<file path="src/rtl/fp_accumulator_if.sv">
// Product/result bundle between the multiplier side and the floating-point accumulator.
interface fp_accumulator_if #(
  parameter int unsigned COUNT_W = 8
);
  logic               acc_clear;
  logic               prod_valid;
  logic               prod_overflow;
  logic [31:0]        prod;
  logic               acc_busy;
  logic               acc_done;
  logic [31:0]        acc_result;
  logic [COUNT_W-1:0] acc_count;
  logic               acc_overflow;
  logic               acc_drop;

  modport master (
    output acc_clear, prod_valid, prod_overflow, prod,
    input  acc_busy, acc_done, acc_result, acc_count, acc_overflow, acc_drop
  );

  modport slave (
    input  acc_clear, prod_valid, prod_overflow, prod,
    output acc_busy, acc_done, acc_result, acc_count, acc_overflow, acc_drop
  );
endinterface

</file>
<file path="src/rtl/fp_accumulator.sv">
// Single-precision running-sum accumulator: align, add and normalize over a fixed 3-cycle pipeline.
// Denormals flush to +0, alignment and normalization truncate, overflow saturates to infinity.
module fp_accumulator #(
  parameter int unsigned COUNT_W = 8
) (
  input logic             clk,
  input logic             rst,
  fp_accumulator_if.slave bus
);

  typedef enum logic [1:0] {StIdle, StAlign, StAdd, StNorm} state_e;

  state_e state_q, state_d;

  logic [31:0]        result_q;
  logic [COUNT_W-1:0] count_q;
  logic               ovf_q, drop_q, done_q;
  logic [31:0]        prod_q;
  logic               special_q;

  // Align stage registers
  logic        al_sign_q, al_sub_q;
  logic [7:0]  al_exp_q;
  logic [23:0] al_big_q, al_small_q;

  // Add stage registers
  logic        ad_sign_q;
  logic [7:0]  ad_exp_q;
  logic [24:0] ad_sum_q;

  always_ff @(posedge clk) begin
    if (rst) state_q <= StIdle;
    else     state_q <= state_d;
  end

  always_comb begin
    state_d = state_q;
    if (bus.acc_clear) begin
      state_d = StIdle;
    end else begin
      unique case (state_q)
        StIdle:  if (bus.prod_valid) state_d = StAlign;
        StAlign: state_d = StAdd;
        StAdd:   state_d = StNorm;
        StNorm:  state_d = StIdle;
        default: state_d = StIdle;
      endcase
    end
  end

  // Operand decode; exponent 0 means +0 for either operand.
  logic        a_zero, b_zero, a_sign, b_sign, a_big;
  logic [7:0]  a_exp, b_exp, big_exp, small_exp, exp_diff;
  logic [23:0] a_man, b_man, big_man, small_man, small_sh;
  logic [30:0] a_mag, b_mag;

  assign a_exp  = result_q[30:23];
  assign b_exp  = prod_q[30:23];
  assign a_zero = (a_exp == 8'd0);
  assign b_zero = (b_exp == 8'd0);
  assign a_sign = a_zero ? 1'b0 : result_q[31];
  assign b_sign = b_zero ? 1'b0 : prod_q[31];
  assign a_man  = a_zero ? 24'd0 : {1'b1, result_q[22:0]};
  assign b_man  = b_zero ? 24'd0 : {1'b1, prod_q[22:0]};
  assign a_mag  = a_zero ? 31'd0 : result_q[30:0];
  assign b_mag  = b_zero ? 31'd0 : prod_q[30:0];
  assign a_big  = (a_mag >= b_mag);

  assign big_exp   = a_big ? a_exp : b_exp;
  assign small_exp = a_big ? b_exp : a_exp;
  assign big_man   = a_big ? a_man : b_man;
  assign small_man = a_big ? b_man : a_man;
  assign exp_diff  = big_exp - small_exp;
  assign small_sh  = (exp_diff >= 8'd25) ? 24'd0 : (small_man >> exp_diff);

  logic [24:0] add_sum;
  assign add_sum = al_sub_q ? ({1'b0, al_big_q} - {1'b0, al_small_q})
                            : ({1'b0, al_big_q} + {1'b0, al_small_q});

  // Leading-zero count over the 24-bit mantissa field; highest set bit wins.
  logic [4:0] lzc;
  always_comb begin
    lzc = 5'd0;
    for (int i = 0; i < 24; i++) begin
      if (ad_sum_q[i]) lzc = 5'(23 - i);
    end
  end

  logic        carry;
  logic [9:0]  exp_adj;
  logic [22:0] frac_n;
  logic [31:0] norm_result;
  logic        norm_ovf;

  assign carry   = ad_sum_q[24];
  assign exp_adj = carry ? ({2'b00, ad_exp_q} + 10'd1) : ({2'b00, ad_exp_q} - {5'd0, lzc});
  assign frac_n  = carry ? ad_sum_q[23:1] : (ad_sum_q[22:0] << lzc);

  always_comb begin
    norm_result = 32'd0;
    norm_ovf    = 1'b0;
    if (ad_sum_q == 25'd0 || exp_adj[9] || exp_adj == 10'd0) begin
      norm_result = 32'd0;
    end else if (exp_adj >= 10'd255) begin
      norm_result = {ad_sign_q, 8'hFF, 23'd0};
      norm_ovf    = 1'b1;
    end else begin
      norm_result = {ad_sign_q, exp_adj[7:0], frac_n};
    end
  end

  // Pipeline datapath is only meaningful while its stage is active, so it needs no reset.
  always_ff @(posedge clk) begin
    if (state_q == StIdle && bus.prod_valid) begin
      prod_q    <= bus.prod;
      special_q <= bus.prod_overflow || (&bus.prod[30:23]);
    end
    if (state_q == StAlign) begin
      al_sign_q  <= a_big ? a_sign : b_sign;
      al_sub_q   <= a_sign ^ b_sign;
      al_exp_q   <= big_exp;
      al_big_q   <= big_man;
      al_small_q <= small_sh;
    end
    if (state_q == StAdd) begin
      ad_sum_q  <= add_sum;
      ad_exp_q  <= al_exp_q;
      ad_sign_q <= (add_sum == 25'd0) ? 1'b0 : al_sign_q;
    end
  end

  always_ff @(posedge clk) begin
    if (rst || bus.acc_clear) begin
      result_q <= 32'd0;
      count_q  <= '0;
      ovf_q    <= 1'b0;
      drop_q   <= 1'b0;
      done_q   <= 1'b0;
    end else begin
      done_q <= 1'b0;
      if (state_q != StIdle && bus.prod_valid) drop_q <= 1'b1;
      if (state_q == StNorm) begin
        done_q <= 1'b1;
        if (count_q != '1) count_q <= count_q + 1'b1;
        if (special_q) begin
          ovf_q <= 1'b1;
        end else begin
          result_q <= norm_result;
          if (norm_ovf) ovf_q <= 1'b1;
        end
      end
    end
  end

  assign bus.acc_busy     = (state_q != StIdle);
  assign bus.acc_done     = done_q;
  assign bus.acc_result   = result_q;
  assign bus.acc_count    = count_q;
  assign bus.acc_overflow = ovf_q;
  assign bus.acc_drop     = drop_q;

endmodule
</file>
<file path="src/flat_wrapper.sv">
// flat-port wrapper written by rule: the top's interface ports become plain ports
module fp_accumulator_flat 
#(
  parameter int unsigned COUNT_W = 8
)
  (clk, rst, bus_acc_clear, bus_prod_valid, bus_prod_overflow, bus_prod, bus_acc_busy, bus_acc_done, bus_acc_result, bus_acc_count, bus_acc_overflow, bus_acc_drop);
  fp_accumulator_if #(.COUNT_W(COUNT_W)) bus_i ();
  input logic clk;
  input logic rst;
  input wire logic [$bits(bus_i.acc_clear)-1:0] bus_acc_clear;
  input wire logic [$bits(bus_i.prod_valid)-1:0] bus_prod_valid;
  input wire logic [$bits(bus_i.prod_overflow)-1:0] bus_prod_overflow;
  input wire logic [$bits(bus_i.prod)-1:0] bus_prod;
  output wire logic [$bits(bus_i.acc_busy)-1:0] bus_acc_busy;
  output wire logic [$bits(bus_i.acc_done)-1:0] bus_acc_done;
  output wire logic [$bits(bus_i.acc_result)-1:0] bus_acc_result;
  output wire logic [$bits(bus_i.acc_count)-1:0] bus_acc_count;
  output wire logic [$bits(bus_i.acc_overflow)-1:0] bus_acc_overflow;
  output wire logic [$bits(bus_i.acc_drop)-1:0] bus_acc_drop;
  assign bus_i.acc_clear = bus_acc_clear;
  assign bus_i.prod_valid = bus_prod_valid;
  assign bus_i.prod_overflow = bus_prod_overflow;
  assign bus_i.prod = bus_prod;
  assign bus_acc_busy = bus_i.acc_busy;
  assign bus_acc_done = bus_i.acc_done;
  assign bus_acc_result = bus_i.acc_result;
  assign bus_acc_count = bus_i.acc_count;
  assign bus_acc_overflow = bus_i.acc_overflow;
  assign bus_acc_drop = bus_i.acc_drop;
  fp_accumulator #(.COUNT_W(COUNT_W)) u_core (.clk(clk), .rst(rst), .bus(bus_i));
endmodule
</file>
<file path="config.mk">
export PLATFORM = asap7
export DESIGN_NAME = fp_accumulator_flat
export DESIGN_NICKNAME = d
export VERILOG_FILES = /design/src/rtl/fp_accumulator_if.sv /design/src/rtl/fp_accumulator.sv /design/src/flat_wrapper.sv
export SDC_FILE = /design/constraint.sdc
export NUM_CORES = 1
export LEC_CHECK = 0
export BUFFER_PORTS_ARGS = -buffer_cell BUFx4_ASAP7_75t_R
export CAP_MARGIN = 20
export CORE_ASPECT_RATIO = 0.5
export CORE_MARGIN = 1
export CORE_UTILIZATION = 55
export CORNER = WC
export CTS_BUF_LIST = BUFx8_ASAP7_75t_R
export DETAILED_ROUTE_END_ITERATION = 12
export HOLD_SLACK_MARGIN = 5.0
export PLACE_DENSITY = 0.8
export SYNTH_ARGS = -nofsm -noshare
export SYNTH_HDL_FRONTEND = slang
export SYNTH_SLANG_ARGS = --single-unit
</file>
<file path="constraint.sdc">
# times in ps, capacitances in fF
create_clock -name clk -period 2080 [get_ports clk]
set_input_delay 104 -clock clk [delete_from_list [all_inputs] [get_ports clk]]
set_output_delay 104 -clock clk [all_outputs]
set_load 10 [all_outputs]
</file>
<file path="asap7_excerpts/config.mk">
# Excerpt of asap7/config.mk
# A value set with ?= is a default, which the design's own settings replace.
export DONT_USE_CELLS          = *x1p*_ASAP7* *xp*_ASAP7*
export DONT_USE_CELLS          += SDF* ICG*
export IO_PLACER_H             ?= M4
export IO_PLACER_V             ?= M5
export PLACE_DENSITY ?= 0.60
export MIN_ROUTING_LAYER       ?= M2
export MIN_CLK_ROUTING_LAYER   ?= M4
export MAX_ROUTING_LAYER       ?= M7
</file>
<file path="asap7_excerpts/tech.lef">
# Excerpt of asap7/lef/asap7_tech_1x_201209.lef
LAYER M2
  TYPE ROUTING ;
  DIRECTION HORIZONTAL ;
  WIDTH 0.018 ;
  PITCH 0.045 0.036 ;
END M2
LAYER M3
  TYPE ROUTING ;
  DIRECTION VERTICAL ;
  PITCH 0.036 ;
  WIDTH 0.018 ;
END M3
LAYER M4
  TYPE ROUTING ;
  DIRECTION HORIZONTAL ;
  PITCH 0.048 ;
  WIDTH 0.024 ;
END M4
LAYER M5
  TYPE ROUTING ;
  DIRECTION VERTICAL ;
  PITCH 0.048 ;
  WIDTH 0.024 ;
END M5
LAYER M6
  TYPE ROUTING ;
  DIRECTION HORIZONTAL ;
  PITCH 0.064 ;
  WIDTH 0.032 ;
END M6
LAYER M7
  TYPE ROUTING ;
  DIRECTION VERTICAL ;
  PITCH 0.064 ;
  WIDTH 0.032 ;
  TYPE ROUTING ;
  DIRECTION VERTICAL ;
END M7
# Excerpt of asap7/lef/asap7sc7p5t_28_R_1x_220121a.lef
SITE asap7sc7p5t
  CLASS CORE ;
  SIZE 0.054 BY 0.270 ;
END asap7sc7p5t
</file>
<file path="asap7_excerpts/setRC.tcl">
# Excerpt of asap7/setRC.tcl
# kohm/um and fF/um, for estimates until the routed wires are extracted.
set_layer_rc -layer M2 -resistance 4.62311E-02 -capacitance 1.84542E-01
set_layer_rc -layer M3 -resistance 3.63251E-02 -capacitance 1.53955E-01
set_layer_rc -layer M4 -resistance 2.03083E-02 -capacitance 1.89434E-01
set_layer_rc -layer M5 -resistance 1.93005E-02 -capacitance 1.71593E-01
set_layer_rc -layer M6 -resistance 1.18619E-02 -capacitance 1.76146E-01
set_layer_rc -layer M7 -resistance 1.25311E-02 -capacitance 1.47030E-01
set_wire_rc -signal -resistance 3.23151E-02 -capacitance 1.73323E-01
set_wire_rc -clock -resistance 5.13971E-02 -capacitance 1.44549E-01
</file>
<file path="asap7_excerpts/cells.lib">
/* Excerpt of the cell library that the flow read, with its values unchanged. Cells: for some kinds
   of gate, the type with the most instances after synthesis (run 1). Some cells of the worst setup
   path after synthesis (run 1) are included. Delay tables are given for some arcs of that path, cut
   to the rows and columns near its slews and loads. Of an arc's conditions, only those that set its
   delay on the path are kept. Further tables are examples, with their first few index points only.
   Units and nominal conditions, the same in each file, are given once. Everything else is left out.
   */
/* asap7/lib/NLDM/asap7sc7p5t_AO_RVT_SS_nldm_211120.lib.gz */
library (asap7sc7p5t_AO_RVT_SS_nldm_211120) {
  delay_model : table_lookup;
  capacitive_load_unit (1,ff);
  leakage_power_unit : "1pW";
  time_unit : "1ps";
  voltage_unit : "1V";
  input_threshold_pct_fall : 50;
  input_threshold_pct_rise : 50;
  nom_temperature : 100;
  nom_voltage : 0.63;
  output_threshold_pct_fall : 50;
  output_threshold_pct_rise : 50;
  slew_lower_threshold_pct_fall : 10;
  slew_lower_threshold_pct_rise : 10;
  slew_upper_threshold_pct_fall : 90;
  slew_upper_threshold_pct_rise : 90;
  operating_conditions (PVT_0P63V_100C) {
    process : 1;
    temperature : 100;
    voltage : 0.63;
  }
  lu_table_template (delay_template_7x7_x1) {
    variable_1 : input_net_transition;
    variable_2 : total_output_net_capacitance;
  }
  cell (AO21x1_ASAP7_75t_R) {
    area : 0.08748;
    leakage_power () {
      value : 1595.57;
    }
    pin (Y) {
      direction : output;
      function : "(A1 * A2) + (B)";
    }
    pin (A1) {
      direction : input;
      capacitance : 0.514506;
      rise_capacitance : 0.514506;
      fall_capacitance : 0.50706;
    }
    pin (A2) {
      direction : input;
      capacitance : 0.528252;
      rise_capacitance : 0.528014;
      fall_capacitance : 0.528252;
    }
    pin (B) {
      direction : input;
      capacitance : 0.529141;
      rise_capacitance : 0.525341;
      fall_capacitance : 0.529141;
    }
  }
  cell (AOI21x1_ASAP7_75t_R) {
    area : 0.11664;
    pin (Y) {
      direction : output;
      function : "(!A1 * !B) + (!A2 * !B)";
      timing () {
        related_pin : "A2";
        timing_sense : negative_unate;
        timing_type : combinational;
        cell_fall (delay_template_7x7_x1) {
          index_1 ("20, 40, 80");
          index_2 ("0.36, 0.72");
          values ( \
            "12.8582, 14.7071", \
            "16.4604, 18.6395", \
            "21.5378, 24.4208" \
          );
        }
      }
    }
    pin (A1) {
      direction : input;
      capacitance : 1.02945;
      rise_capacitance : 1.02081;
      fall_capacitance : 1.02945;
    }
    pin (A2) {
      direction : input;
      capacitance : 0.885352;
      rise_capacitance : 0.885352;
      fall_capacitance : 0.883103;
    }
    pin (B) {
      direction : input;
      capacitance : 1.06635;
      rise_capacitance : 1.06635;
      fall_capacitance : 1.06424;
    }
  }
}
/* asap7/lib/NLDM/asap7sc7p5t_INVBUF_RVT_SS_nldm_220122.lib.gz */
library (asap7sc7p5t_INVBUF_RVT_SS_nldm_211120) {
  lu_table_template (delay_template_7x7_x1) {
    variable_1 : input_net_transition;
    variable_2 : total_output_net_capacitance;
  }
  cell (BUFx2_ASAP7_75t_R) {
    area : 0.0729;
    leakage_power () {
      value : 1885.9;
    }
    pin (Y) {
      direction : output;
      function : "A";
      timing () {
        related_pin : "A";
        timing_sense : positive_unate;
        timing_type : combinational;
        cell_rise (delay_template_7x7_x1) {
          index_1 ("20, 40, 80");
          index_2 ("5.76, 11.52");
          values ( \
            "44.8399, 63.53", \
            "51.6744, 70.2806", \
            "62.1418, 80.8792" \
          );
        }
      }
    }
    pin (A) {
      direction : input;
      capacitance : 0.5065;
      rise_capacitance : 0.5065;
      fall_capacitance : 0.506375;
    }
  }
  cell (INVx1_ASAP7_75t_R) {
    area : 0.04374;
    pin (Y) {
      direction : output;
      function : "!A";
      timing () {
        related_pin : "A";
        timing_sense : negative_unate;
        timing_type : combinational;
        cell_fall (delay_template_7x7_x1) {
          index_1 ("40, 80");
          index_2 ("0.72, 1.44, 2.88");
          values ( \
            "17.9629, 23.5335, 31.9242", \
            "24.2246, 32.2549, 44.0278" \
          );
        }
      }
    }
    pin (A) {
      direction : input;
      capacitance : 0.578766;
      rise_capacitance : 0.578766;
      fall_capacitance : 0.578112;
    }
  }
}
/* asap7/lib/NLDM/asap7sc7p5t_SEQ_RVT_SS_nldm_220123.lib */
library (asap7sc7p5t_SEQ_RVT_SS_nldm_220123) {
  power_lut_template (passive_power_template_7x1) {
    variable_1 : input_transition_time;
  }
  cell (DFFHQNx1_ASAP7_75t_R) {
    area : 0.2916;
    leakage_power () {
      value : 3148.24;
    }
    pin (QN) {
      direction : output;
      function : "IQN";
    }
    pin (CLK) {
      direction : input;
      capacitance : 0.446638;
      rise_capacitance : 0.446567;
      fall_capacitance : 0.446638;
      internal_power () {
        when : "(!D * !QN)";
        fall_power (passive_power_template_7x1) {
          index_1 ("5, 10, 20");
          values ( \
            "0.451302, 0.449199, 0.445102" \
          );
        }
      }
    }
    pin (D) {
      direction : input;
      capacitance : 0.524726;
      rise_capacitance : 0.524726;
      fall_capacitance : 0.518657;
    }
    ff (IQN,IQNN) {
      clocked_on : "CLK";
      next_state : "!D";
    }
  }
}
/* asap7/lib/NLDM/asap7sc7p5t_SIMPLE_RVT_SS_nldm_211120.lib.gz */
library (asap7sc7p5t_SIMPLE_RVT_SS_nldm_211120) {
  lu_table_template (delay_template_7x7_x1) {
    variable_1 : input_net_transition;
    variable_2 : total_output_net_capacitance;
  }
  cell (AND5x1_ASAP7_75t_R) {
    area : 0.11664;
    pin (Y) {
      direction : output;
      function : "(A * B * C * D * E)";
      timing () {
        related_pin : "E";
        timing_sense : positive_unate;
        timing_type : combinational;
        cell_rise (delay_template_7x7_x1) {
          index_1 ("5, 10, 20, 40");
          index_2 ("5.76, 11.52");
          values ( \
            "91.6368, 129.437", \
            "92.8957, 130.662", \
            "94.8604, 132.645", \
            "98.1136, 135.908" \
          );
        }
      }
    }
    pin (A) {
      direction : input;
      capacitance : 0.481024;
      rise_capacitance : 0.479277;
      fall_capacitance : 0.481024;
    }
    pin (B) {
      direction : input;
      capacitance : 0.433086;
      rise_capacitance : 0.433086;
      fall_capacitance : 0.423627;
    }
    pin (C) {
      direction : input;
      capacitance : 0.431762;
      rise_capacitance : 0.431762;
      fall_capacitance : 0.420615;
    }
    pin (D) {
      direction : input;
      capacitance : 0.431474;
      rise_capacitance : 0.431474;
      fall_capacitance : 0.420947;
    }
    pin (E) {
      direction : input;
      capacitance : 0.469494;
      rise_capacitance : 0.469494;
      fall_capacitance : 0.456673;
    }
  }
  cell (FAx1_ASAP7_75t_R) {
    area : 0.20412;
    pin (CON) {
      direction : output;
      function : "(!A * !B) + (!A * !CI) + (!B * !CI)";
      timing () {
        related_pin : "CI";
        timing_sense : negative_unate;
        timing_type : combinational;
        when : "(!A * B)";
        cell_rise (delay_template_7x7_x1) {
          index_1 ("10, 20, 40, 80");
          index_2 ("0.72, 1.44, 2.88, 5.76");
          values ( \
            "29.31, 38.8267, 57.3897, 94.336", \
            "32.0129, 41.5366, 60.1928, 97.097", \
            "38.159, 47.5405, 66.3862, 103.154", \
            "48.9991, 60.1423, 78.7871, 115.905" \
          );
        }
      }
    }
    pin (SN) {
      direction : output;
      function : "(A * B * !CI) + (A * !B * CI) + (!A * B * CI) + (!A * !B * !CI)";
    }
    pin (A) {
      direction : input;
      capacitance : 1.68142;
      rise_capacitance : 1.68142;
      fall_capacitance : 1.67812;
    }
    pin (B) {
      direction : input;
      capacitance : 1.83977;
      rise_capacitance : 1.83875;
      fall_capacitance : 1.83977;
    }
    pin (CI) {
      direction : input;
      capacitance : 1.3961;
      rise_capacitance : 1.3915;
      fall_capacitance : 1.3961;
    }
  }
  cell (XNOR2x2_ASAP7_75t_R) {
    area : 0.16038;
    pin (Y) {
      direction : output;
      function : "(A * B) + (!A * !B)";
      timing () {
        related_pin : "B";
        timing_sense : negative_unate;
        timing_type : combinational;
        when : "!A";
        cell_fall (delay_template_7x7_x1) {
          index_1 ("20, 40");
          index_2 ("1.44, 2.88");
          values ( \
            "55.9515, 61.5495", \
            "61.3654, 66.9726" \
          );
        }
      }
    }
    pin (A) {
      direction : input;
      capacitance : 0.902191;
      rise_capacitance : 0.901377;
      fall_capacitance : 0.902191;
    }
    pin (B) {
      direction : input;
      capacitance : 0.858791;
      rise_capacitance : 0.858791;
      fall_capacitance : 0.773648;
    }
  }
}
</file>
Word-level counts from Yosys, hierarchy flattened
Index checks and enable logic that the tools add are counted.
{"block": "word_totals", "register_bits": 170, "in_bits": 37, "out_inout_bits": 44, "elab_cells": 100}
{"block": "classes", "n_addsub": 6, "magnitude_cmp": 3, "n_eq_ne": 5, "shifts": 2, "mux": 47, "bitwise": 2, "reduce_logical": 19}
{"operator": "2-to-1 mux 5 bit", "count": 24}
{"operator": "2-to-1 mux 24 bit", "count": 4}
{"operator": "2-to-1 mux 31 bit", "count": 3}
{"operator": "logical NOT 25 bit", "count": 2}
{"operator": "2-to-1 mux 32 bit", "count": 1}
{"operator": "greater-or-equal comparator 31 bit", "count": 1}
{"operator": "adder 24 x 24 -> 25 bit", "count": 1}
{"operator": "2-to-1 mux 25 bit", "count": 1}
{"operator": "subtractor 24 x 24 -> 25 bit", "count": 1}
{"operator": ">> shifter 24 x 8 -> 24 bit", "count": 1}
{"operator": "2-to-1 mux 23 bit", "count": 1}
{"operator": "left shift 23 x 5 -> 23 bit", "count": 1}
{"operator": "logical NOT 8 bit", "count": 2}
{"operator": "2-to-1 mux 8 bit", "count": 2}
{"operator": "greater-or-equal comparator 10 x 8 -> 1 bit (second input constant)", "count": 1}
{"operator": "logical NOT 10 bit", "count": 1}
{"operator": "2-to-1 mux 10 bit", "count": 1}
{"operator": "adder 8 x 1 -> 9 bit (second input constant)", "count": 1}
{"operator": "subtractor 8 x 5 -> 9 bit", "count": 1}
{"operator": "adder 8 x 1 -> 8 bit (second input constant)", "count": 1}
{"operator": "greater-or-equal comparator 8 x 5 -> 1 bit (second input constant)", "count": 1}
{"operator": "2-to-1 mux 1 bit", "count": 8}
{"operator": "!= test 8 bit (second input constant)", "count": 1}
{"operator": "one-hot mux 2 bit (4 select lines)", "count": 1}
{"operator": "other kinds (14)", "count": 22}

Logic depth before layout (Yosys ltp)
Gate-level depths: netlist (run 1).
{"block": "logic_depth", "depth_word": 31, "depth_mapped": 33, "mapped_depth_nobuf": 33}

Least setup slack after synthesis (run 1)
Ideal clock, no wire load.
{"block": "synth_timing", "path_type": "register -> register", "start": "reg u_core.al_sub_q", "end": "reg u_core.ad_sign_q", "setup_ps": 9.9, "t_arrival_ps": 1565.5, "t_required_ps": 2070.1, "path_slack_ps": 504.6, "stages_incl_launch_ff": 34, "n_path_buf": 1, "synth_period_minus_slack_ps": 1575.4, "cell_sequence": "DFFHQNx1 -> INVx1 -> BUFx2 -> AO21x1 -> XNOR2x2 -> FAx1 -> INVx1 -> FAx1 -> INVx1 -> FAx1 -> MAJx2 -> MAJx2 -> FAx1 -> INVx1 -> MAJx2 -> AO221x1 -> AO221x1 -> AND3x1 -> OA211x2 -> AO221x1 -> MAJx2 -> AOI21x1 -> MAJx2 -> MAJx2 -> MAJx2 -> FAx1 -> OR4x1 -> INVx1 -> AND5x1 -> AND5x1 -> AND5x1 -> AND5x1 -> AND5x1 -> AOI21x1"}
{"element": "start: declaration", "line": "fp_accumulator.sv:22", "text": "logic al_sign_q, al_sub_q;"}
{"element": "start signal: assignment", "line": "fp_accumulator.sv:120", "text": "al_sub_q <= a_sign ^ b_sign;"}
{"element": "end signal: assignment", "line": "fp_accumulator.sv:128", "text": "ad_sign_q <= (add_sum == 25'd0) ? 1'b0 : al_sign_q;"}
{"element": "end: declaration", "line": "fp_accumulator.sv:27", "text": "logic ad_sign_q;"}

Final worst setup path (run 1)
{"block": "layout_timing", "start": "reg u_core.al_small_q[0]", "end": "reg u_core.ad_sign_q"}
{"block": "layout_between", "elab_chain_cells": 3, "word_cells_on_any_way": 4, "cone_classes": "add/sub: 2; mux: 1; reduce/logical: 1"}
{"element": "start: declaration", "line": "fp_accumulator.sv:24", "text": "logic [23:0] al_big_q, al_small_q;"}
{"element": "start signal: assignment", "line": "fp_accumulator.sv:123", "text": "al_small_q <= small_sh;"}
{"element": "adder 24 x 24 -> 25 bit / subtractor 24 x 24 -> 25 bit (equally long branches)", "line": "fp_accumulator.sv:78, fp_accumulator.sv:77"}
{"element": "2-to-1 mux 25 bit (*)", "line": "fp_accumulator.sv:77", "text": "assign add_sum = al_sub_q ? ({1'b0, al_big_q} - {1'b0, al_small_q})"}
{"element": "named net u_core.add_sum[23]", "line": "fp_accumulator.sv:76", "text": "logic [24:0] add_sum;"}
{"element": "logical NOT 25 bit (*)", "line": "fp_accumulator.sv:128"}
The timed path passes the listed nets; every way through them passes the cells marked *.
A chain may end at the register's enable or synchronous reset.

Use of the excerpt's cells after synthesis (run 1)
{"cell_type": "AO21x1", "count": 194, "area_um2": 16.971}
{"cell_type": "DFFHQNx1", "count": 170, "area_um2": 49.572}
{"cell_type": "BUFx2", "count": 147, "area_um2": 10.716}
{"cell_type": "INVx1", "count": 136, "area_um2": 5.949}
{"cell_type": "AOI21x1", "count": 99, "area_um2": 11.547}
{"cell_type": "XNOR2x2", "count": 70, "area_um2": 11.227}
{"cell_type": "FAx1", "count": 9, "area_um2": 1.837}
{"cell_type": "AND5x1", "count": 9, "area_um2": 1.050}
{"cell_type": "types not in the excerpt (35)", "count": 919, "area_um2": 99.581}
{"cell_type": "total", "count": 1753, "area_um2": 208.450}

Worst setup path after synthesis (run 1), arc by arc
Ideal clock, no wire load.
{"block": "synth_path_start", "path_type": "register -> register", "launch_clock_arrival_ps": 0.0}
{"cell_type": "DFFHQNx1", "pins": "CLK->QN", "edge_in_out": "rise->fall", "input_slew_ps": 0.0, "fanout": 2, "load_fF": 1.47, "cell_delay_ps": 75.7, "out_arrival_ps": 75.7}
{"cell_type": "INVx1", "pins": "A->Y", "edge_in_out": "fall->rise", "input_slew_ps": 40.4, "fanout": 7, "load_fF": 5.02, "cell_delay_ps": 50.8, "out_arrival_ps": 126.5}
{"cell_type": "BUFx2", "pins": "A->Y", "edge_in_out": "rise->rise", "input_slew_ps": 77.3, "fanout": 10, "load_fF": 6.82, "cell_delay_ps": 64.9, "out_arrival_ps": 191.4}
{"cell_type": "AO21x1", "pins": "B->Y", "edge_in_out": "rise->rise", "input_slew_ps": 54.8, "fanout": 1, "load_fF": 0.86, "cell_delay_ps": 34.6, "out_arrival_ps": 225.9}
{"cell_type": "XNOR2x2", "pins": "B->Y", "edge_in_out": "rise->fall", "input_slew_ps": 20.8, "fanout": 2, "load_fF": 2.73, "cell_delay_ps": 61.2, "out_arrival_ps": 287.1}
{"cell_type": "FAx1", "pins": "B->CON", "edge_in_out": "fall->rise", "input_slew_ps": 25.4, "fanout": 1, "load_fF": 0.58, "cell_delay_ps": 35.0, "out_arrival_ps": 322.1}
{"cell_type": "INVx1", "pins": "A->Y", "edge_in_out": "rise->fall", "input_slew_ps": 58.0, "fanout": 1, "load_fF": 1.40, "cell_delay_ps": 27.1, "out_arrival_ps": 349.2}
{"cell_type": "FAx1", "pins": "CI->CON", "edge_in_out": "fall->rise", "input_slew_ps": 28.2, "fanout": 1, "load_fF": 0.58, "cell_delay_ps": 32.7, "out_arrival_ps": 381.9}
{"cell_type": "INVx1", "pins": "A->Y", "edge_in_out": "rise->fall", "input_slew_ps": 56.5, "fanout": 1, "load_fF": 1.40, "cell_delay_ps": 26.7, "out_arrival_ps": 408.6}
{"cell_type": "FAx1", "pins": "CI->CON", "edge_in_out": "fall->rise", "input_slew_ps": 27.8, "fanout": 2, "load_fF": 2.43, "cell_delay_ps": 56.8, "out_arrival_ps": 465.4}
{"cell_type": "MAJx2", "pins": "B->Y", "edge_in_out": "rise->rise", "input_slew_ps": 102.7, "fanout": 1, "load_fF": 0.88, "cell_delay_ps": 59.6, "out_arrival_ps": 524.9}
{"cell_type": "MAJx2", "pins": "C->Y", "edge_in_out": "rise->rise", "input_slew_ps": 18.6, "fanout": 1, "load_fF": 1.39, "cell_delay_ps": 36.8, "out_arrival_ps": 561.7}
{"cell_type": "(+10 left out)"}
{"cell_type": "MAJx2", "pins": "C->Y", "edge_in_out": "fall->fall", "input_slew_ps": 34.4, "fanout": 1, "load_fF": 0.88, "cell_delay_ps": 47.3, "out_arrival_ps": 1010.2}
{"cell_type": "MAJx2", "pins": "C->Y", "edge_in_out": "fall->fall", "input_slew_ps": 17.6, "fanout": 2, "load_fF": 1.78, "cell_delay_ps": 46.2, "out_arrival_ps": 1056.3}
{"cell_type": "MAJx2", "pins": "C->Y", "edge_in_out": "fall->fall", "input_slew_ps": 21.4, "fanout": 1, "load_fF": 1.40, "cell_delay_ps": 45.8, "out_arrival_ps": 1102.1}
{"cell_type": "FAx1", "pins": "CI->SN", "edge_in_out": "fall->fall", "input_slew_ps": 19.5, "fanout": 2, "load_fF": 1.02, "cell_delay_ps": 69.5, "out_arrival_ps": 1171.7}
{"cell_type": "OR4x1", "pins": "D->Y", "edge_in_out": "fall->fall", "input_slew_ps": 51.6, "fanout": 1, "load_fF": 0.58, "cell_delay_ps": 63.2, "out_arrival_ps": 1234.9}
{"cell_type": "INVx1", "pins": "A->Y", "edge_in_out": "fall->rise", "input_slew_ps": 21.3, "fanout": 1, "load_fF": 0.47, "cell_delay_ps": 13.8, "out_arrival_ps": 1248.7}
{"cell_type": "AND5x1", "pins": "E->Y", "edge_in_out": "rise->rise", "input_slew_ps": 14.3, "fanout": 1, "load_fF": 0.43, "cell_delay_ps": 58.8, "out_arrival_ps": 1307.5}
{"cell_type": "AND5x1", "pins": "C->Y", "edge_in_out": "rise->rise", "input_slew_ps": 22.9, "fanout": 1, "load_fF": 0.47, "cell_delay_ps": 58.7, "out_arrival_ps": 1366.2}
{"cell_type": "AND5x1", "pins": "E->Y", "edge_in_out": "rise->rise", "input_slew_ps": 22.0, "fanout": 1, "load_fF": 0.47, "cell_delay_ps": 60.5, "out_arrival_ps": 1426.7}
{"cell_type": "AND5x1", "pins": "E->Y", "edge_in_out": "rise->rise", "input_slew_ps": 22.0, "fanout": 1, "load_fF": 0.47, "cell_delay_ps": 60.5, "out_arrival_ps": 1487.2}
{"cell_type": "AND5x1", "pins": "E->Y", "edge_in_out": "rise->rise", "input_slew_ps": 22.0, "fanout": 1, "load_fF": 0.89, "cell_delay_ps": 63.2, "out_arrival_ps": 1550.4}
{"cell_type": "AOI21x1", "pins": "A2->Y", "edge_in_out": "rise->fall", "input_slew_ps": 27.7, "fanout": 1, "load_fF": 0.52, "cell_delay_ps": 15.1, "out_arrival_ps": 1565.5}
{"block": "synth_capture", "t_arrival_ps": 1565.5, "t_required_ps": 2070.1, "path_slack_ps": 504.6}

==> impl_metrics.env, run 1 <==
export IMPL_drc_errors=0
export IMPL_core_area_um2=371.1
export IMPL_cp_data_required_time_ps=2171
export IMPL_syn2layout_area_growth_pct=2.910
export IMPL_worst_path_buf_inv=5
export IMPL_r2r_slack_ps=447
export IMPL_crit_path_max_incr_delay_ps=110
export IMPL_synth_avg_cell_area_um2=0.1189
export IMPL_irDropWorstVdd_mv=0.9844
export IMPL_m2_length_mm=1.946
export IMPL_crit_type="reg2reg"
export IMPL_max_clock_freq_ghz=0.6123
export IMPL_path_delay_family="adder cells"
export IMPL_cp_slowest_cell="DFFHQNx1"
export IMPL_synth_nets=1799
export IMPL_ys_flop_type="DFFHQNx1"
export IMPL_dp_hpwl_mm=3.936
export IMPL_rsz0062_at_grt="false"
export IMPL_hold_path_class="in2reg"
export IMPL_relSlewSlack_pct=19.69
export IMPL_min_period_over_period_pct=78.52
export IMPL_portBuffers=80
export IMPL_crit_path_max_fanout=6
export IMPL_dp_cells=1810
export IMPL_antennaDiodeCount=0
export IMPL_die_area_um2=465.6
export IMPL_routed_via_count=16510
export IMPL_top_layer="M6"
export IMPL_cts_root_buf="BUFx8"
export IMPL_cts_tree="built"
export IMPL_finalMaxSlewViolations=0
export IMPL_setup_slack_ps=446.8
export IMPL_ios=81
export IMPL_clkLatencyLatePin_ps=97
export IMPL_synth_yosys_seq_area_share_pct=23.78
export IMPL_grt_max_degree=77
export IMPL_numCtsBuffers=17
export IMPL_crit_top_cell="MAJx2"
export IMPL_arrival_ps=1724
export IMPL_grt_overflow=0
export IMPL_first_global_vias=13980
export IMPL_drive_above_1_share_pct=34.97
export IMPL_cts_buffer_depth=2
export IMPL_die_w_um=29.53
export IMPL_totalWireLength_mm=5.097
export IMPL_hold_violations=0
export IMPL_gp_congestion=0.6342
export IMPL_wire_per_inst_um=2.767
export IMPL_p_leak_nw=2634
export IMPL_finalSetupViolCount=0
export IMPL_cts_setup_buffers=0
export IMPL_yosysUniqueCellTypes=43
export IMPL_htree_levels=4
export IMPL_crit_path_end_kind="flip-flop"
export IMPL_skew_ps=7.510
export IMPL_synth_cells=1753
export IMPL_num_rows=50
export IMPL_yosys_warnings=1
export IMPL_grt_pass1_wl_mm=7.631
export IMPL_p_total_mw=0.4461
export IMPL_setup_tns_final_ps=0
export IMPL_status="finished clean"
export IMPL_ys_seq_elements=170
export IMPL_post_cts_resized=0
export IMPL_clk_pin_slew_worst_paths_ps=29
export IMPL_ant_nets=0
export IMPL_first_pass_iters=4
export IMPL_finalHoldWorstSlack_ps=29.03
export IMPL_clock_sinks=170
export IMPL_layout_cells_non_filler=1842
export IMPL_tightest_slew_ps=257.0
export IMPL_die_y_um=15.77
export IMPL_grt_util_all_layers_pct=13.00
export IMPL_drt_iter0_drc=561
export IMPL_start_kind="flip-flop"
export IMPL_cap_violations=0
export IMPL_vias_per_cell=8.964
export IMPL_finalCriticalPeriod_ps=1633
export IMPL_routed_wl_m4_um=792
export IMPL_async_flop_share_pct=0
export IMPL_power_density_nw_per_um2=2080
export IMPL_m3_length_mm=2.251
export IMPL_start_util_pct=56.18
export IMPL_hold_buffers=0
export IMPL_finalNetCount=1749
export IMPL_pre_cts_ws_ps=457.4
export IMPL_syn_area_um2=208.5
## area by class of cell
type	instances	area (um^2)
fill	1996	156.5
multi-input combinational	1280	140.0
sequential	170	49.59
timing repair buffer	96	9.433
inverter	138	6.065
tap	126	3.674
clock buffer	17	2.974
clock inverter	15	2.799
## final timing paths
kind,startpoint,end,depth (start not counted)
worst max-delay path,u_core.al_small_q[0],u_core.ad_sign_q,33
worst min-delay path,bus_acc_clear,u_core.bus.acc_count[7],2
worst max register to register,u_core.al_small_q[0],u_core.ad_sign_q,33
worst min register to register,u_core.al_sign_q,u_core.al_sign_q,1
## cell usage in the layout (no fill, tap or decap), types with 23 or more instances in the layout
| master | instances |
|---|---|
| AO221x1 | 27 |
| AND2x2 | 84 |
| AO21x1 | 193 |
| AND4x1 | 23 |
| AOI21x1 | 99 |
| OR2x2 | 41 |
| NOR2x1 | 101 |
| DFFHQNx1 | 169 |
| BUFx4 | 80 |
| NAND2x1 | 102 |
| XNOR2x2 | 70 |
| AND3x1 | 57 |
| INVx1 | 136 |
| AO32x1 | 42 |
| OA21x2 | 93 |
| OR3x1 | 39 |
| OA211x2 | 109 |
## logic make-up (layout without fill, tap and decap cells)
logic type / Yosys count / in the layout / share of synthesized area, %
flip-flops: 170 / 170 / 23.78
AND/OR/NAND/NOR: 490 / 490 / 21.35
buffers and inverters: 303 / 266 / 9.072
XOR/XNOR: 88 / 88 / 6.771
AO/OA/AOI/OAI: 671 / 671 / 36.76
adder cells (fa/ha/maj): 31 / 31 / 2.266
## where the power goes
| part | switching (mW) | total [mW] | internal, mW |
|---|---|---|---|
| logic | 0.130 | 0.265 | 0.133 |
| clock network | 0.0328 | 0.0585 | 0.0256 |
| registers | 0.0229 | 0.122 | 0.0991 |
## sequential cells by signal, summed over array words and instances (netlist names)
name / count
u_core.ad_sum_q: 25
u_core.ad_sign_q: 1
u_core.al_sign_q: 1
u_core.al_small_q: 24
u_core.bus.acc_done: 1
u_core.bus.acc_result: 32
u_core.state_q: 2
u_core.prod_q: 32
u_core.bus.acc_drop: 1
u_core.special_q: 1
u_core.ad_exp_q: 8
u_core.al_sub_q: 1
u_core.bus.acc_overflow: 1
u_core.bus.acc_count: 8
u_core.al_exp_q: 8
u_core.al_big_q: 24
## metrics by stage
stage	util (%)	area, um^2
after floorplan	-	208.5
after detailed placement	56.26	208.7
after global placement	56.26	208.7
after CTS	57.81	214.5
after global routing	57.81	214.5
final	57.81	214.5
## routing by layer
layer | GRT usage [%] | vias to the layer above
M7 | 0 | -
M6 | 0 | 0
M5 | 2.183 | 2
M4 | 5.259 | 124
M3 | 23.55 | 1331
M2 | 32.46 | 8932
M1 | - | 6122
## cells in the mapped netlist (3+ instances only)
library cell | count | area (um^2)
NAND3x1 | 4 | 0.6415
MAJx2 | 22 | 2.887
AOI21x1 | 99 | 11.55
OA211x2 | 109 | 12.71
INVx1 | 136 | 5.949
AOI211x1 | 12 | 2.100
AND5x1 | 9 | 1.050
AO221x1 | 27 | 3.937
AO222x2 | 3 | 0.5249
OR4x1 | 20 | 2.041
OAI21x1 | 22 | 2.566
AND3x1 | 57 | 4.986
OA22x2 | 3 | 0.4374
AO21x1 | 194 | 16.97
OA222x2 | 3 | 0.5249
XNOR2x2 | 70 | 11.23
FAx1 | 9 | 1.837
DFFHQNx1 | 170 | 49.57
AO32x1 | 42 | 4.899
NAND2x1 | 102 | 8.923
OR3x1 | 39 | 3.412
AOI22x1 | 7 | 1.021
BUFx3 | 8 | 0.6998
OA31x2 | 3 | 0.6561
AO22x1 | 17 | 2.231
OAI22x1 | 18 | 2.624
AND4x1 | 23 | 2.347
BUFx6f | 9 | 1.312
NOR3x1 | 4 | 0.6415
NOR2x1 | 101 | 8.835
AND2x2 | 84 | 7.348
AO211x2 | 8 | 1.866
OA21x2 | 93 | 9.492
XOR2x2 | 18 | 2.887
BUFx2 | 147 | 10.72
OR2x2 | 41 | 3.587
OR5x1 | 4 | 0.4666
AO31x2 | 8 | 1.866
No activity file was read; power rests on OpenSTA's default activity.
==> run 2, diff against run 1 <==
- clock period: 2080 -> 1670 ps (I/O delays scaled with it)
==> impl_metrics.env, run 2 (synthesis gave the netlist of run 1 again) <==
export IMPL_status="finished clean"
export IMPL_crit_path_end_kind="flip-flop"
export IMPL_hold_path_class="in2reg"
export IMPL_cts_root_buf="BUFx8"
export IMPL_die_w_um=29.53
export IMPL_syn2layout_area_growth_pct=2.987
export IMPL_start_util_pct=56.18
export IMPL_dp_hpwl_mm=3.933
export IMPL_cts_setup_buffers=0
export IMPL_cts_buffer_depth=2
export IMPL_max_clock_freq_ghz=0.6259
export IMPL_routed_via_count=16410
export IMPL_cp_startpoint="u_core.al_sub_q"
export IMPL_crit_path_max_incr_delay_ps=94
export IMPL_finalNetCount=1751
export IMPL_cp_slowest_cell="BUFx2"
export IMPL_grt_pass1_wl_mm=7.640
export IMPL_crit_top_cell="MAJx2"
export IMPL_min_period_over_period_pct=95.67
export IMPL_final_common_cell="AO21x1"
export IMPL_core_area_um2=371.1
export IMPL_p_leak_nw=2635
export IMPL_skew_ps=7.471
export IMPL_finalHoldWorstSlack_ps=29.60
export IMPL_vias_per_cell=8.902
export IMPL_drt_iter0_drc=538
export IMPL_finalCriticalPeriod_ps=1598
export IMPL_m2_length_mm=1.956
export IMPL_nFillCells=2034
export IMPL_first_global_vias=13880
export IMPL_pre_cts_ws_ps=84.85
export IMPL_portBuffers=80
export IMPL_clkLatencyLatePin_ps=97
export IMPL_irDropWorstVdd_mv=1.060
export IMPL_cts_tree="built"
export IMPL_num_rows=50
export IMPL_htree_levels=4
export IMPL_final_cell_mix="AO21x1, DFFHQNx1, INVx1"
export IMPL_multiInputGateArea_um2=140.0
export IMPL_cp_data_required_time_ps=1761
export IMPL_numCtsBuffers=17
export IMPL_power_density_nw_per_um2=2589
export IMPL_routed_wl_m4_um=760
export IMPL_die_y_um=15.77
export IMPL_finalSetupViolCount=0
export IMPL_arrival_ps=1688
export IMPL_totalWireLength_mm=5.092
export IMPL_drive_above_1_share_pct=34.94
export IMPL_rsz0062_at_grt="false"
export IMPL_finalMaxSlewViolations=0
export IMPL_setup_tns_final_ps=0
export IMPL_drc_errors=0
export IMPL_grt_util_all_layers_pct=13.07
export IMPL_setup_slack_ps=72.24
export IMPL_wire_per_inst_um=2.763
export IMPL_cap_violations=0
export IMPL_gp_congestion=0.6352
export IMPL_clock_sinks=170
export IMPL_first_pass_iters=4
export IMPL_min_from="bus_prod[9]"
export IMPL_ios=81
export IMPL_hold_violations=0
export IMPL_tightest_slew_ps=252.9
export IMPL_start_kind="flip-flop"
export IMPL_worstReg2RegStart="u_core.al_sub_q"
export IMPL_m3_length_mm=2.267
export IMPL_crit_type="reg2reg"
export IMPL_die_area_um2=465.6
export IMPL_ant_nets=0
export IMPL_relSlewSlack_pct=20.97
export IMPL_grt_overflow=0
export IMPL_antennaDiodeCount=0
export IMPL_crit_path_max_fanout=24
export IMPL_register_area_um2=49.59
export IMPL_grt_max_degree=57
export IMPL_clk_pin_slew_worst_paths_ps=31
## run 2: cell count changes in the layout (fill, tap and decap cells not counted), sizes merged
| cell | delta |
|---|---|
| BUF | +2 |
| INV | -1 |
## run 2: critical path: cells and delay by family, from the launching register on
| family | cells | cell delay, ps |
|---|---|---|
| xor+xnor | 1 | 55 |
| compound gates | 6 | 273 |
| flops | 1 | 89 |
| buf+inv | 5 | 193 |
| fa+ha+maj | 11 | 514 |
| simple gates | 8 | 464 |
## run 2: per-layer routing
metal,vias to the layer above,track usage (%),share of wire (%)
M7,-,0,0
M6,0,0,0
M5,0,2.254,2.1
M4,121,4.362,15
M3,1347,23.77,45
M2,8810,33.34,38
M1,6128,-,-
## run 2: final cells by class
type | instances | share of cell area [%]
clock buffers | 17 | 1.385
clock inverters | 14 | 1.324
inverters | 138 | 2.825
multi-input cells | 1280 | 65.21
flip-flops and latches | 170 | 23.10
well taps | 126 | 1.711
repair buffers | 98 | 4.449
## run 2: timing repair
action / in CTS / in global routing
gates resized for setup: 0 / 0
hold buffers: 1 / 1
endpoints found under the hold margin: 1 / 1
endpoints found under the setup margin: 0 / 0
## run 2: path summary, 6_finish.rpt
path	to	slack (ps)	cells after the start
setup / recovery	u_core.ad_sign_q	72	31
setup reg to reg	u_core.ad_sign_q	72	31
hold reg to reg	u_core.al_big_q[5]	80	1
hold / removal	u_core.prod_q[9]	30	2
## run 2: through the flow
stage	instances	total power, mW	instance area [um^2]	utilization, %
floorplan	1753	0.4445	208.5	-
global placement	1810	0.4795	208.7	56.25
detailed placement	1810	0.4805	208.7	56.25
CTS	1842	0.5514	214.6	57.84
global route	1843	0.5725	214.7	57.85
finish	1843	0.5558	214.7	57.85
## run 2: power by group
group	switching, mW	total (mW)	internal, mW
sequential	0.0280	0.152	0.123
combinational	0.163	0.331	0.165
clock	0.0409	0.0732	0.0322
